$ cat config.mk
export PLATFORM = ihp-sg13g2
export DESIGN_NAME = data_randomizer_flat
export DESIGN_NICKNAME = d
export VERILOG_FILES = /design/src/rtl/data_randomizer_if.sv /design/src/rtl/data_randomizer.sv /design/src/flat_wrapper.sv
export SDC_FILE = /design/constraint.sdc
export NUM_CORES = 1
export LEC_CHECK = 0
export BUFFER_PORTS_ARGS = -buffer_cell sg13g2_buf_2
export CORE_AREA = 18 18 96 99
export DETAILED_ROUTE_END_ITERATION = 10
export DIE_AREA = 0 0 114 117
export PLACE_DENSITY_LB_ADDON = 0.05
export SYNTH_ARGS = -nofsm -noshare
export SYNTH_HDL_FRONTEND = slang
export SYNTH_SLANG_ARGS = --single-unit
$ cat constraint.sdc
create_clock -name CLK_I -period 1.2 [get_ports CLK_I]
set_input_delay 0.06 -clock CLK_I [delete_from_list [all_inputs] [get_ports CLK_I]]
set_output_delay 0.06 -clock CLK_I [all_outputs]
set_load 0.01 [all_outputs]
$ cat src/rtl/data_randomizer_if.sv
// -----------------------------------------------------------------------------
// data_randomizer_if
//  Wishbone-style single-beat write bus used on both sides of the 802.22 bit
//  randomizer.
//  Signals (names as seen by the randomizer):
//    dat  DATA_W  payload beat (DAT_I / DAT_O)
//    cyc  1       burst/frame active (CYC_I / CYC_O)
//    stb  1       beat valid (STB_I / STB_O)
//    we   1       write qualifier (WE_I / WE_O)
//    ack  1       beat accepted (ACK_O upstream / ACK_I downstream)
//  Modports:
//    master  drives dat/cyc/stb/we and receives ack
//    slave   receives dat/cyc/stb/we and drives ack
// -----------------------------------------------------------------------------
interface data_randomizer_if #(
  parameter int DATA_W = 6
) ();
  logic [DATA_W-1:0] dat;
  logic              cyc;
  logic              stb;
  logic              we;
  logic              ack;

  modport master (output dat, output cyc, output stb, output we, input ack);
  modport slave  (input dat, input cyc, input stb, input we, output ack);
endinterface

$ cat src/rtl/data_randomizer.sv
// -----------------------------------------------------------------------------
// data_randomizer
//  Bit randomizer at the head of the 802.22 TX chain. Each accepted 6-bit beat
//  is XORed with six steps of the PRBS x^15+x^14+1 (MSB first in time) and
//  queued in a 2-entry buffer that feeds the QPSK modulator. The LFSR reloads
//  SEED at every frame boundary (CYC_I low) and, when FRAME_BEATS != 0, after
//  every FRAME_BEATS accepted beats.
//
//  Parameters:
//    SEED         LFSR value loaded at reset and at each frame start
//    FRAME_BEATS  beats per frame before a forced reseed (0 = CYC_I drop only)
//
//  Ports:
//    CLK_I        clock, rising edge
//    RST_I        synchronous active-high reset
//    up (slave)   upstream bus: dat=DAT_I, cyc=CYC_I, stb=STB_I, we=WE_I,
//                 ack=ACK_O (combinational)
//    dn (master)  downstream bus: dat=DAT_O, cyc=CYC_O, stb=STB_O, we=WE_O,
//                 ack=ACK_I
//    BYP_I        randomizer bypass, only with RANDOMIZER_BYPASS_EN
//
//  Build option:
//    RANDOMIZER_BYPASS_EN  adds BYP_I; sampled on the first accepted beat of a
//                          frame and held for that frame. When set, beats pass
//                          through unchanged and the LFSR is frozen.
// -----------------------------------------------------------------------------
module data_randomizer #(
  parameter logic [14:0] SEED        = 15'h7FFF,
  parameter int          FRAME_BEATS = 0
) (
  input  logic                CLK_I,
  input  logic                RST_I,
`ifdef RANDOMIZER_BYPASS_EN
  input  logic                BYP_I,
`endif
  data_randomizer_if.slave    up,
  data_randomizer_if.master   dn
);

  localparam int DATA_W = 6;
  localparam int CNT_W  = (FRAME_BEATS == 0) ? 1 : $clog2(FRAME_BEATS + 1);
  localparam logic [CNT_W-1:0] FB_LAST = CNT_W'(FRAME_BEATS);

  typedef enum logic [1:0] {
    IDLE   = 2'd0,
    ACTIVE = 2'd1,
    DRAIN  = 2'd2
  } state_e;

  state_e            state_q, state_d;
  logic [14:0]       lfsr_q, lfsr_d;
  logic [CNT_W-1:0]  cnt_q, cnt_d;
  logic [1:0]        fill_q, fill_d;
  logic              rd_ptr_q, rd_ptr_d;
  logic              wr_ptr_q, wr_ptr_d;
  logic [DATA_W-1:0] mem_q [2];
  logic [DATA_W-1:0] mem_d [2];

  logic              accept;
  logic              pop;
  logic [20:0]       scr;
  logic [DATA_W-1:0] beat_out;
  logic [14:0]       lfsr_adv;
  logic              byp_now;

  // Six serial LFSR steps folded into one cycle; returns {next_lfsr, data}.
  function automatic logic [20:0] scramble(input logic [14:0]       lfsr_in,
                                           input logic [DATA_W-1:0] din);
    logic [14:0]       l;
    logic [DATA_W-1:0] o;
    logic              fb;
    l = lfsr_in;
    o = din;
    for (int i = DATA_W - 1; i >= 0; i--) begin
      fb   = l[14] ^ l[13];
      o[i] = din[i] ^ fb;
      l    = {l[13:0], fb};
    end
    return {l, o};
  endfunction

  // No accepts while draining the previous frame; the next frame waits for IDLE.
  assign accept = !RST_I && up.cyc && up.stb && up.we &&
                  (fill_q != 2'd2) && (state_q != DRAIN);
  assign pop    = (fill_q != 2'd0) && dn.ack;

`ifdef RANDOMIZER_BYPASS_EN
  logic byp_q, byp_d;

  // First beat of a frame sees BYP_I directly; later beats use the held value.
  assign byp_now = (state_q == IDLE) ? BYP_I : byp_q;

  always_comb begin
    byp_d = byp_q;
    if (accept && (state_q == IDLE)) begin
      byp_d = BYP_I;
    end
  end

  always_ff @(posedge CLK_I) begin
    if (RST_I) begin
      byp_q <= 1'b0;
    end else begin
      byp_q <= byp_d;
    end
  end
`else
  assign byp_now = 1'b0;
`endif

  assign scr      = scramble(lfsr_q, up.dat);
  assign beat_out = byp_now ? up.dat : scr[DATA_W-1:0];
  assign lfsr_adv = byp_now ? lfsr_q : scr[20:DATA_W];

  always_comb begin
    state_d  = state_q;
    lfsr_d   = lfsr_q;
    cnt_d    = cnt_q;
    fill_d   = fill_q;
    rd_ptr_d = rd_ptr_q;
    wr_ptr_d = wr_ptr_q;
    mem_d    = mem_q;

    if (accept) begin
      mem_d[wr_ptr_q] = beat_out;
      wr_ptr_d        = ~wr_ptr_q;
      lfsr_d          = lfsr_adv;
      cnt_d           = cnt_q + CNT_W'(1);
      // The beat that completes a frame used the old LFSR; the next gets SEED.
      if ((FRAME_BEATS != 0) && ((cnt_q + CNT_W'(1)) == FB_LAST)) begin
        lfsr_d = SEED;
        cnt_d  = '0;
      end
    end

    // Frame boundary: CYC_I low reloads the sequence.
    if (!up.cyc) begin
      lfsr_d = SEED;
      cnt_d  = '0;
    end

    if (pop) begin
      rd_ptr_d = ~rd_ptr_q;
    end

    case ({accept, pop})
      2'b10:   fill_d = fill_q + 2'd1;
      2'b01:   fill_d = fill_q - 2'd1;
      default: fill_d = fill_q;
    endcase

    case (state_q)
      IDLE: begin
        if (accept) begin
          state_d = ACTIVE;
        end
      end
      ACTIVE: begin
        if (!up.cyc) begin
          state_d = (fill_d != 2'd0) ? DRAIN : IDLE;
        end
      end
      DRAIN: begin
        if (fill_d == 2'd0) begin
          state_d = IDLE;
        end
      end
      default: state_d = IDLE;
    endcase
  end

  always_ff @(posedge CLK_I) begin
    if (RST_I) begin
      state_q  <= IDLE;
      lfsr_q   <= SEED;
      cnt_q    <= '0;
      fill_q   <= 2'd0;
      rd_ptr_q <= 1'b0;
      wr_ptr_q <= 1'b0;
    end else begin
      state_q  <= state_d;
      lfsr_q   <= lfsr_d;
      cnt_q    <= cnt_d;
      fill_q   <= fill_d;
      rd_ptr_q <= rd_ptr_d;
      wr_ptr_q <= wr_ptr_d;
    end
  end

  // Buffer storage carries no reset; fill_q alone decides what is valid.
  always_ff @(posedge CLK_I) begin
    mem_q <= mem_d;
  end

  assign up.ack = accept;
  assign dn.dat = (fill_q != 2'd0) ? mem_q[rd_ptr_q] : '0;
  assign dn.stb = (fill_q != 2'd0);
  assign dn.we  = (fill_q != 2'd0);
  assign dn.cyc = (state_q != IDLE);

endmodule
$ cat src/flat_wrapper.sv
// flat-port wrapper written by rule: the top's interface ports become plain ports
module data_randomizer_flat 
#(
  parameter logic [14:0] SEED        = 15'h7FFF,
  parameter int          FRAME_BEATS = 0
)
  (CLK_I, RST_I, up_dat, up_cyc, up_stb, up_we, up_ack, dn_dat, dn_cyc, dn_stb, dn_we, dn_ack);
  data_randomizer_if up_i ();
  data_randomizer_if dn_i ();
  input  logic CLK_I;
  input  logic RST_I;
  input wire logic [$bits(up_i.dat)-1:0] up_dat;
  input wire logic [$bits(up_i.cyc)-1:0] up_cyc;
  input wire logic [$bits(up_i.stb)-1:0] up_stb;
  input wire logic [$bits(up_i.we)-1:0] up_we;
  output wire logic [$bits(up_i.ack)-1:0] up_ack;
  output wire logic [$bits(dn_i.dat)-1:0] dn_dat;
  output wire logic [$bits(dn_i.cyc)-1:0] dn_cyc;
  output wire logic [$bits(dn_i.stb)-1:0] dn_stb;
  output wire logic [$bits(dn_i.we)-1:0] dn_we;
  input wire logic [$bits(dn_i.ack)-1:0] dn_ack;
  assign up_i.dat = up_dat;
  assign up_i.cyc = up_cyc;
  assign up_i.stb = up_stb;
  assign up_i.we = up_we;
  assign up_ack = up_i.ack;
  assign dn_dat = dn_i.dat;
  assign dn_cyc = dn_i.cyc;
  assign dn_stb = dn_i.stb;
  assign dn_we = dn_i.we;
  assign dn_i.ack = dn_ack;
  data_randomizer #(.SEED(SEED), .FRAME_BEATS(FRAME_BEATS)) u_core (.CLK_I(CLK_I), .RST_I(RST_I), .up(up_i), .dn(dn_i));
endmodule
==> results.ini, run 1 <==
[synthesis]
muxShareOfSynthArea_pct=7.52
synth_comb_area_leader=simple AND/OR/NAND/NOR gates
synthCells=157
synth-simple-area-share_pct=15.9
ys_warn_count=1
synth_compound_area_share_pct=7.52
synth_seq_area_share_pct=55.9
ys_seq_elements=33
synthXorXnorAreaFrac_pct=7.52
syn_area_per_cell_sq_um=18.4
synth_area_sq_um=2890
synth.distinct_cells=21

[layout]
drive_gt1_share_pct=16.0
fin_nets=245
syn_to_final_growth_pct=25.2
fill_cells=358
final_cell_mix=tiehi (33), dfrbpq_1 (32), a21oi_1 (24)
stdcell_area_sq_um=3620
antenna_cells=0
layout.cells.most_common=tiehi

[power_and_ir_drop]
peakVddDrop_mv=4.01
clkPwrFrac_pct=25.0
power.share.combinational_pct=6.6
static-leakage-power_nw=174
p_sw_share_pct=16.3
p_int_w=0.00189
p_switching_w=0.000369
power_density_nw_per_um2=624
seqPwrFrac_pct=68.4

[route]
dr.pass1.iters=4
avgViaCountPerCell=4.97
drt_iter0_markers=48
wl_metal3_microns=2090
drt_wl_total_microns=4660
drc=0
vias=1184
ant_nets=0
dr_wl_metal4_microns=15
avgRoutedWirePerCell_microns=19.6
route.layer.metal2.wl_microns=2540

[global_routing]
antenna_found_initial=0
gr-total-overflow=0
grt_max_degree=9
track_usage_pct=5.20
grt_pass1_vias=1240
grt_pass1_wl_microns=7480

[sta]
tightest_slew_ns=0.158
drv_fanout=0
hold_viol_final=0
period_needed_ns=1.14
finalSetupTns_ns=0
fin_skew_ns=0.00511
setup_viol=0
period_share_pct=95.1
slew_headroom_pct=93.7
max_freq_mhz=876
drv_slew=0
grt_setup_unrepaired=no

[clocking]
clock_sinks=33
cts-root-buf=buf_4
cts_buffer_depth=2
cts_buffers=9
tritoncts=built
clkLatencyLatePin_ns=0.22
cts-htree-levels=3
cts.clk_slew.worst_paths_ns=0.04

[hold_path]
hp-class=in2reg
hold_depth=4

[run_status]
status=complete, no violations

[worst_setup_path]
r2r_cells=6
start_kind=flop
arrival_ns=1.24
end_kind=flop
cp_max_fo=6
worstSetupPathType=reg2reg
required_ns=1.30

[die]
tapCellCount=0
dieWidth_microns=114
rows=21
pin_count=22
design.core.area_sq_um=6170
dieArea_sq_um=13300
initial_core_util_pct=46.9
dieHeight_microns=117

[place]
dp_hpwl_microns=3590
gp_congestion=0.448
dpl_cell_area_sq_um=3360
portBuffers=21

[flow_run]
cap_violations=0

==> stage by stage <==
stage	total power (W)	std cells	setup slack (ns)	utilization [%]	hold slack [ns]
2_1_floorplan	0.00165	189	0.158	-	0.116
3_3_place_gp	0.00170	218	0.0751	54.4	0.229
3_5_place_dp	0.00170	218	0.0530	54.4	0.230
4_1_cts	0.00227	237	0.00281	57.8	0.0612
5_1_grt	0.00235	238	0.00485	58.7	0.0661
6_report	0.00226	238	0.0582	58.7	0.0668
==> power by group through the flow <==
stage	combinational [W]	clock, W	sequential [W]
after CTS	0.000145	0.000581	0.00155
after floorplan	0.000102	0	0.00155
after global placement	0.000136	0	0.00156
final	0.000150	0.000565	0.00155
after detailed placement	0.000140	0	0.00156
after global routing	0.000167	0.000630	0.00155
==> state kept, by name (all words and copies together), names as in the netlist <==
signal / flops
u_core.state_q: 2
u_core.fill_q: 2
u_core.lfsr_q: 15
u_core.wr_ptr_q: 1
u_core.rd_ptr_q: 1
u_core.mem_q: 12
==> critical path: stages (launching register included) <==
cell and delay, ns:
dfrbpq_1 0.18, nor2b_1 0.09, or4_1 0.29, buf_1 0.13, nor2_2 0.09, buf_8 0.10
mux2_1 0.15
==> metal layers <==
| layer | up-vias | GRT usage, % | share of wire, % |
|---|---|---|---|
| Metal5 | - | 0 | 0.19 |
| Metal2 | 493 | 12.5 | 55 |
| Metal4 | 6 | 0 | 0.32 |
| Metal1 | 671 | - | - |
| Metal3 | 14 | 8.61 | 45 |
==> layout make-up <==
| cell class | count | area (sq um) | area share (%) |
|---|---|---|---|
| timing repair buffer | 41 | 405 | 11.2 |
| clock inverter | 7 | 38.1 | 1.05 |
| sequential | 33 | 1620 | 44.7 |
| multi-input combinational | 103 | 1110 | 30.7 |
| clock buffer | 9 | 131 | 3.61 |
| tie | 33 | 240 | 6.61 |
| inverter | 12 | 78.0 | 2.15 |
==> cell families (layout without fill, tap and decap cells) <==
family                    Yosys count  after routing
AOI/OAI and AO/OA                  24             24
muxes                              12             12
and+or+nand+nor                    52             52
other                               1             33
DFF                                33             33
xor gates and xnor gates           15             15
buffers and inverters              20             69
==> timing repair <==
action / 4_1_cts / 5_1_grt
resized for setup: 1 / 4
pin swaps: 1 / 2
hold buffers: 2 / 0
endpoints found under the hold margin: 3 / 0
setup endpoints to repair: 1 / 7
setup buffers: 1 / 1
==> synth_stat cells <==
library cell	instances	area, sq um
inv_1	11	59.9
nor3_1	17	154
inv_8	1	18.1
or2_1	1	9.07
nor2b_1	4	36.3
dfrbpq_1	33	1620
a21oi_1	24	218
nor2_2	1	10.9
nand2_2	1	10.9
and3_1	1	12.7
or4_1	1	14.5
nand2_1	7	50.8
tiehi	1	7.26
buf_2	3	27.2
buf_1	3	21.8
mux2_1	12	218
nor2_1	9	65.3
buf_4	2	29.0
nor4_1	3	32.7
nand2b_1	7	63.5
xnor2_1	15	218
==> worst paths after layout <==
kind	start	end	slack (ns)
max reg2reg	u_core.fill_q[1]	u_core.mem_q[8]	0.06
min	dn_ack	u_core.fill_q[1]	0.07
max	u_core.fill_q[1]	u_core.mem_q[8]	0.06
min reg2reg	u_core.lfsr_q[1]	u_core.lfsr_q[7]	0.30
No activity file was read; power rests on OpenSTA's default activity.
==> inputs of run 2 (changes only) <==
--- a/config.mk
+++ b/config.mk
@@ -13,3 +13,4 @@
 export SYNTH_ARGS = -nofsm -noshare
 export SYNTH_HDL_FRONTEND = slang
 export SYNTH_SLANG_ARGS = --single-unit
+export TNS_END_PERCENT = 50
==> constraint.sdc (replaced) <==
create_clock -name CLK_I -period 1.1 [get_ports CLK_I]
set_input_delay 0.055 -clock CLK_I [delete_from_list [all_inputs] [get_ports CLK_I]]
set_output_delay 0.055 -clock CLK_I [all_outputs]
set_load 0.01 [all_outputs]
==> results.ini, run 2 (synthesized netlist as in run 1, its figures left out) <==
[run_status]
status=complete, no violations

[layout]
fill_cells=345  ; -3.6%
regMostFlops=u_core.lfsr_q
final_cell_mix=dfrbpq_1 (33), tiehi (33), a21oi_1 (24)
syn_to_final_growth_pct=29.9
antenna_cells=0  ; unchanged
drive_gt1_share_pct=17.6  ; +1.6 points
final_cells=245  ; +2.9%
register_area_sq_um=1620  ; -0.11%
largest_reg_flops=15  ; unchanged
multi_input_area_sq_um=1140  ; +2.6%
fin_nets=252  ; +2.9%
largestRegisters=u_core.lfsr_q (15), u_core.mem_q (12)

[worst_setup_path]
worstSetupEndpoint=u_core.mem_q[6]
cp_max_fo=6  ; unchanged
crit_chain=nor2b_2 -> or4_1 -> buf_1 -> nor2_2 -> buf_8 -> mux2_1
r2r-end=u_core.mem_q[6]
timing.rr.start=u_core.fill_q[1]
cpPeakStageDelay_ns=0.28  ; about the same
worstSetupPathType=reg2reg
arrival_ns=1.17  ; -0.07 ns
end_kind=flop
r2r_cells=6  ; unchanged
start_kind=flop
slowest_stage=or4_1
required_ns=1.20  ; -0.10 ns
startpoint=u_core.fill_q[1]
r2r_slack_ns=0.03  ; -0.03 ns

[clocking]
cts.clk_slew.worst_paths_ns=0.04  ; about the same
cts_buffer_depth=2  ; unchanged
cts-htree-levels=3  ; unchanged
cts-root-buf=buf_4
cts_buffers=9  ; unchanged
tritoncts=built
clkLatencyLatePin_ns=0.22  ; about the same
clock_sinks=33  ; unchanged

[global_routing]
grt_max_degree=9  ; unchanged
gr-total-overflow=0  ; unchanged
antenna_found_initial=0  ; unchanged
grt_use_metal2_pct=11.4  ; -1.1 points
metal4_usage_pct=0  ; unchanged
grt_pass1_vias=1295  ; +4.4%
busiest_layer=Metal2
grt_pass1_wl_microns=7180  ; -4.0%
metal3_usage_pct=8.59  ; -0.028 points
track_usage_pct=4.95  ; -0.26 points

[route]
vias=1223  ; +3.3%
avgViaCountPerCell=4.99  ; +0.34%
ant_nets=0  ; unchanged
avgRoutedWirePerCell_microns=18.6  ; -4.9%
dr.pass1.iters=4  ; unchanged
drt_wl_total_microns=4560  ; -2.1%
drc=0  ; unchanged
drt_iter0_markers=59  ; +23%

[sta]
period_needed_ns=1.07  ; -0.0744 ns
hold_viol_final=0  ; unchanged
grt_setup_unrepaired=yes
setup_viol=0  ; unchanged
period_share_pct=97.0  ; +1.9 points
slew_headroom_pct=93.6  ; about the same
tightest_slew_ns=0.159  ; +0.00161 ns
drv_fanout=0  ; unchanged
max_freq_mhz=937  ; +7.0%
drv_slew=0  ; unchanged
fin_skew_ns=0.00323  ; -0.00189 ns
whs_ns=0.0440  ; -0.0228 ns

[die]
dieHeight_microns=117  ; unchanged
dieArea_sq_um=13300  ; unchanged
pin_count=22  ; unchanged
design.core.area_sq_um=6170  ; unchanged
initial_core_util_pct=46.9  ; unchanged
tapCellCount=0  ; unchanged
dieWidth_microns=114  ; unchanged
rows=21  ; unchanged

[power_and_ir_drop]
peakVddDrop_mv=5.18  ; +29%
static-leakage-power_nw=169  ; -2.6%
power_density_nw_per_um2=656  ; +5.1%

[flow_run]
cap_violations=0  ; unchanged

[place]
gp_congestion=0.449  ; +0.16%
dp_hpwl_microns=3510  ; -2.2%
placed_cells=218  ; unchanged
portBuffers=21  ; unchanged

[hold_path]
hold_depth=3  ; -1
hp-class=in2reg

## run 2: timing repair
action                                 CTS  global route
pin swaps                                1             0
setup endpoints to repair                1            15
setup buffers                            1            10
endpoints found under the hold margin    0             0
hold buffers                             0             0
resized for setup                        5             7
## run 2: layout make-up
type | count | share of cell area, %
Sequential cell | 33 | 43.0
Multi-Input combinational cell | 103 | 30.4
Timing Repair Buffer | 48 | 13.7
Tie cell | 33 | 6.37
Clock buffer | 9 | 3.47
Inverter | 12 | 2.08
Clock inverter | 7 | 1.01
## run 2: per-layer routing
layer	vias to the layer above	wire length (microns)	part of all wire [%]
Metal1	689	-	-
Metal2	519	2400	53
Metal3	15	2080	46
Metal4	0	77	1.7
Metal5	-	0	0
## run 2: per-stage QoR
step,total power [W],instance area [sq um],setup TNS (ns),setup slack (ns),utilization (%)
2_1_floorplan,0.00181,3130,0,0.0581,-
3_3_place_gp,0.00185,3370,0,0.0514,54.7
3_5_place_dp,0.00186,3370,0,0.0341,54.7
4_1_cts,0.00248,3600,-0.107,-0.0235,58.3
5_1_grt,0.00257,3760,-0.0714,-0.0289,60.9
6_report,0.00247,3760,0,0.0326,60.9
## run 2: worst max-delay path: cells and delay by family, from the launching register on
| family | cells | cell delay (ns) |
|---|---|---|
| AND/OR/NAND/NOR | 3 | 0.42 |
| buffers and inverters | 2 | 0.20 |
| multiplexers | 1 | 0.15 |
| flip-flops | 1 | 0.18 |
## run 2: worst min path at each step
stage                start           endpoint
global route        up_cyc  u_core.state_q[0]
finish              up_cyc  u_core.state_q[0]
CTS                 up_cyc  u_core.state_q[0]
global placement    up_cyc  u_core.state_q[0]
detailed placement  up_cyc  u_core.state_q[0]
floorplan            RST_I   u_core.fill_q[0]
## run 2: where the power goes
part | internal, W | total [W] | switching, W
combinational | 0.0000936 | 0.000171 | 0.0000772
sequential | 0.00166 | 0.00169 | 0.0000296
clock | 0.000318 | 0.000609 | 0.000291
==> inputs of run 3 (changes only) <==
--- a/config.mk
+++ b/config.mk
@@ -5,10 +5,11 @@
 export SDC_FILE = /design/constraint.sdc
 export NUM_CORES = 1
 export LEC_CHECK = 0
+export ABC_AREA = 1
 export BUFFER_PORTS_ARGS = -buffer_cell sg13g2_buf_2
-export CORE_AREA = 18 18 96 99
+export CORE_AREA = 18 18 97 100
 export DETAILED_ROUTE_END_ITERATION = 10
-export DIE_AREA = 0 0 114 117
+export DIE_AREA = 0 0 115 118
 export PLACE_DENSITY_LB_ADDON = 0.05
 export SYNTH_ARGS = -nofsm -noshare
 export SYNTH_HDL_FRONTEND = slang
==> results.ini, run 3 <==
[run_status]
status=complete, no violations

[synthesis]
ys.flop_type=dfrbpq_1
netlist_top_cells_area=dfrbpq_1 (54%), a21oi_1 (7.3%), xnor2_1 (5.8%), nor3_1 (4.8%), inv_1 (4.2%)
synthMostInstantiatedCell=dfrbpq_1
ys_seq_elements=33  ; unchanged
synth_top_area_share_pct=53.8  ; -2.0 points
synthCells=177  ; +13%
synth_top_area_cell=dfrbpq_1
synthTopCellsByCount=dfrbpq_1 (33), a21oi_1 (24), inv_1 (23), nor3_1 (16), o21ai_1 (13)
synth.distinct_cells=22  ; +4.8%
synth_area_sq_um=3000  ; +3.8%
synth_seq_area_share_pct=53.8  ; -2.0 points
ys_warn_count=1  ; unchanged
syn_area_per_cell_sq_um=17.0  ; -8.0%

[power_and_ir_drop]
power.share.combinational_pct=7.2  ; +0.3 points
p_sw_share_pct=17.1  ; +1.0 points
p_int_w=0.00205  ; -0.95%
peakVddDrop_mv=6.11  ; +18%
clkPwrFrac_pct=25.1  ; +0.4 points
seqPwrFrac_pct=67.7  ; -0.7 points
p_switching_w=0.000424  ; +6.6%
static-leakage-power_nw=176  ; +4.2%
power_density_nw_per_um2=672  ; +2.4%

[sta]
slew_headroom_pct=92.0  ; -1.6 points
period_needed_ns=1.04  ; -0.0229 ns
fin_skew_ns=0.00496  ; +0.00173 ns
max_freq_mhz=957  ; +2.2%
drv_slew=0  ; unchanged
tightest_slew_ns=0.200  ; +0.0402 ns
hold_viol_final=0  ; unchanged
grt_setup_unrepaired=yes
period_share_pct=95.0  ; -2.1 points
drv_fanout=0  ; unchanged
setup_viol=0  ; unchanged

[route]
avgRoutedWirePerCell_microns=18.6  ; about the same
vias=1276  ; +4.3%
drt_wl_total_microns=4740  ; +4.0%
drc=0  ; unchanged
avgViaCountPerCell=5.00  ; +0.24%
drt_iter0_markers=55  ; -6.8%
ant_nets=0  ; unchanged
dr.pass1.iters=4  ; unchanged

[hold_path]
hold_path_end=u_core.rd_ptr_q
hold_depth=3  ; unchanged
min_from=dn_ack
hp-class=in2reg

[place]
dp_hpwl_microns=3740  ; +6.5%
dpl_cell_area_sq_um=3410  ; +0.91%
portBuffers=21  ; unchanged
gp_congestion=0.467  ; +4.1%

[layout]
largestRegisters=u_core.lfsr_q (15), u_core.mem_q (12)
fin_nets=262  ; +4.0%
regMostFlops=u_core.lfsr_q
layout.cells.most_common=tiehi
multi_input_area_sq_um=1100  ; -3.7%
stdcell_area_sq_um=3680  ; -2.1%
register_area_sq_um=1620  ; +0.11%
largest_reg_flops=15  ; unchanged
syn_to_final_growth_pct=22.6
fill_cells=352  ; +2.0%
final_cell_mix=tiehi (33), dfrbpq_1 (32), inv_1 (30)
drive_gt1_share_pct=23.1  ; +5.6 points
final_util_pct=58.9  ; -2.0 points
antenna_cells=0  ; unchanged

[die]
initial_core_util_pct=48.1  ; +1.2 points
dieArea_sq_um=13600  ; +1.7%
design.core.area_sq_um=6250  ; +1.2%
dieWidth_microns=115  ; +0.88%
dieHeight_microns=118  ; +0.85%
tapCellCount=0  ; unchanged
pin_count=22  ; unchanged
rows=21  ; unchanged

[clocking]
tritoncts=built
cts.clk_slew.worst_paths_ns=0.04  ; about the same
clkLatencyLatePin_ns=0.22  ; about the same
cts-htree-levels=3  ; unchanged
clock_sinks=33  ; unchanged
cts-root-buf=buf_4
cts_buffers=9  ; unchanged
cts_buffer_depth=2  ; unchanged

[worst_setup_path]
start_kind=flop
end_kind=output pin
worstSetupPathType=reg2out
required_ns=1.04  ; -0.16 ns
r2r_cells=9  ; +3
arrival_ns=0.99  ; -0.18 ns
r2r-end=u_core.mem_q[2]
timing.rr.start=u_core.fill_q[0]
r2r_slack_ns=0.06  ; +0.02 ns
cp_max_fo=8  ; +2

[global_routing]
grt_max_degree=9  ; unchanged
track_usage_pct=5.34  ; +0.39 points
antenna_found_initial=0  ; unchanged
gr-total-overflow=0  ; unchanged
grt_pass1_wl_microns=7720  ; +7.5%
grt_pass1_vias=1314  ; +1.5%

[flow_run]
cap_violations=0  ; unchanged

[run 3: cell count changes in the layout (fill, tap and decap cells not counted), moves of 3 or more]
cell      before  now
inv_1         18   30
nand2_1        7   11
inv_2          0    3
buf_1         21    9
nand2_2        1    9
buf_2         22   25
mux2_1        12    6
nand3_1        0    5
nand2b_1       7    0
o21ai_1        0   13
nor2_1         9    3
xnor2_1       15   12
[run 3: layer usage]
layer   GRT usage (%)  up-vias  wire, microns
Metal2           13.9      533           2620
Metal1              -      718              -
Metal5              0        -              0
Metal3           8.00       25           2000
Metal4              0        0            119
[run 3: per-stage QoR]
stage	hold WS (ns)	total power [W]	cells	setup TNS (ns)	setup WS (ns)
2_1_floorplan	0.114	0.00180	209	0	0.184
3_3_place_gp	0.224	0.00186	232	0	0.0681
3_5_place_dp	0.223	0.00186	232	-0.0464	-0.0228
4_1_cts	0.0575	0.00249	253	0	0.00506
5_1_grt	0.0661	0.00258	255	-0.0275	-0.0154
6_report	0.0689	0.00247	255	0	0.0555
[run 3: worst max path at each step]
stage / slack [ns] / startpoint / cells past startpoint / end
final: 0.06 / u_core.fill_q[0] / 7 / up_ack
after global routing: -0.02 / u_core.fill_q[0] / 7 / up_ack
after CTS: 0.005 / u_core.fill_q[0] / 7 / up_ack
after detailed placement: -0.02 / u_core.fill_q[0] / 8 / u_core.lfsr_q[6]
after global placement: 0.07 / u_core.fill_q[0] / 7 / u_core.mem_q[4]
after floorplan: 0.18 / u_core.fill_q[0] / 9 / u_core.mem_q[0]
[run 3: cells by family (layout without fill, tap and decap cells)]
| family | Yosys count | after routing | synth area share, % |
|---|---|---|---|
| other | 1 | 33 | 0.242 |
| DFF | 33 | 33 | 53.8 |
| and+or+nand+nor | 51 | 51 | 15.7 |
| AOI/OAI and AO/OA | 37 | 37 | 11.2 |
| buffers and inverters | 37 | 83 | 9.61 |
| muxes | 6 | 6 | 3.63 |
| xor gates and xnor gates | 12 | 12 | 5.80 |
[run 3: cell type report]
class / instances / area share (%)
clock buffer: 9 / 3.55
clock inverter: 7 / 1.03
inverter: 28 / 4.58
multi-input combinational: 106 / 29.9
sequential: 33 / 44.0
tie: 33 / 6.51
timing repair buffer: 39 / 10.4
[run 3: timing repair]
action                     in CTS  in global routing
hold endpoints to repair        2                  0
pin swaps                       1                  1
setup buffers                   4                  2
hold buffers                    1                  0
resized for setup               2                  5
gates cloned                    0                  0
setup endpoints to repair       7                 19
[run 3: power by group through the flow]
stage	sequential [W]	combinational, W	clock [W]
after detailed placement	0.00169	0.000171	0
after CTS	0.00167	0.000176	0.000643
after global placement	0.00169	0.000165	0
final	0.00167	0.000178	0.000621
after floorplan	0.00169	0.000118	0
after global routing	0.00168	0.000203	0.000700
[run 3: critical path: stages, from the launching register on]
cell and delay [ns]:
dfrbpq_2 0.22, inv_4 0.04, nand2_2 0.03, nand2_2 0.06, nor2_2 0.08, buf_2 0.13, buf_4 0.13, buf_2 0.09
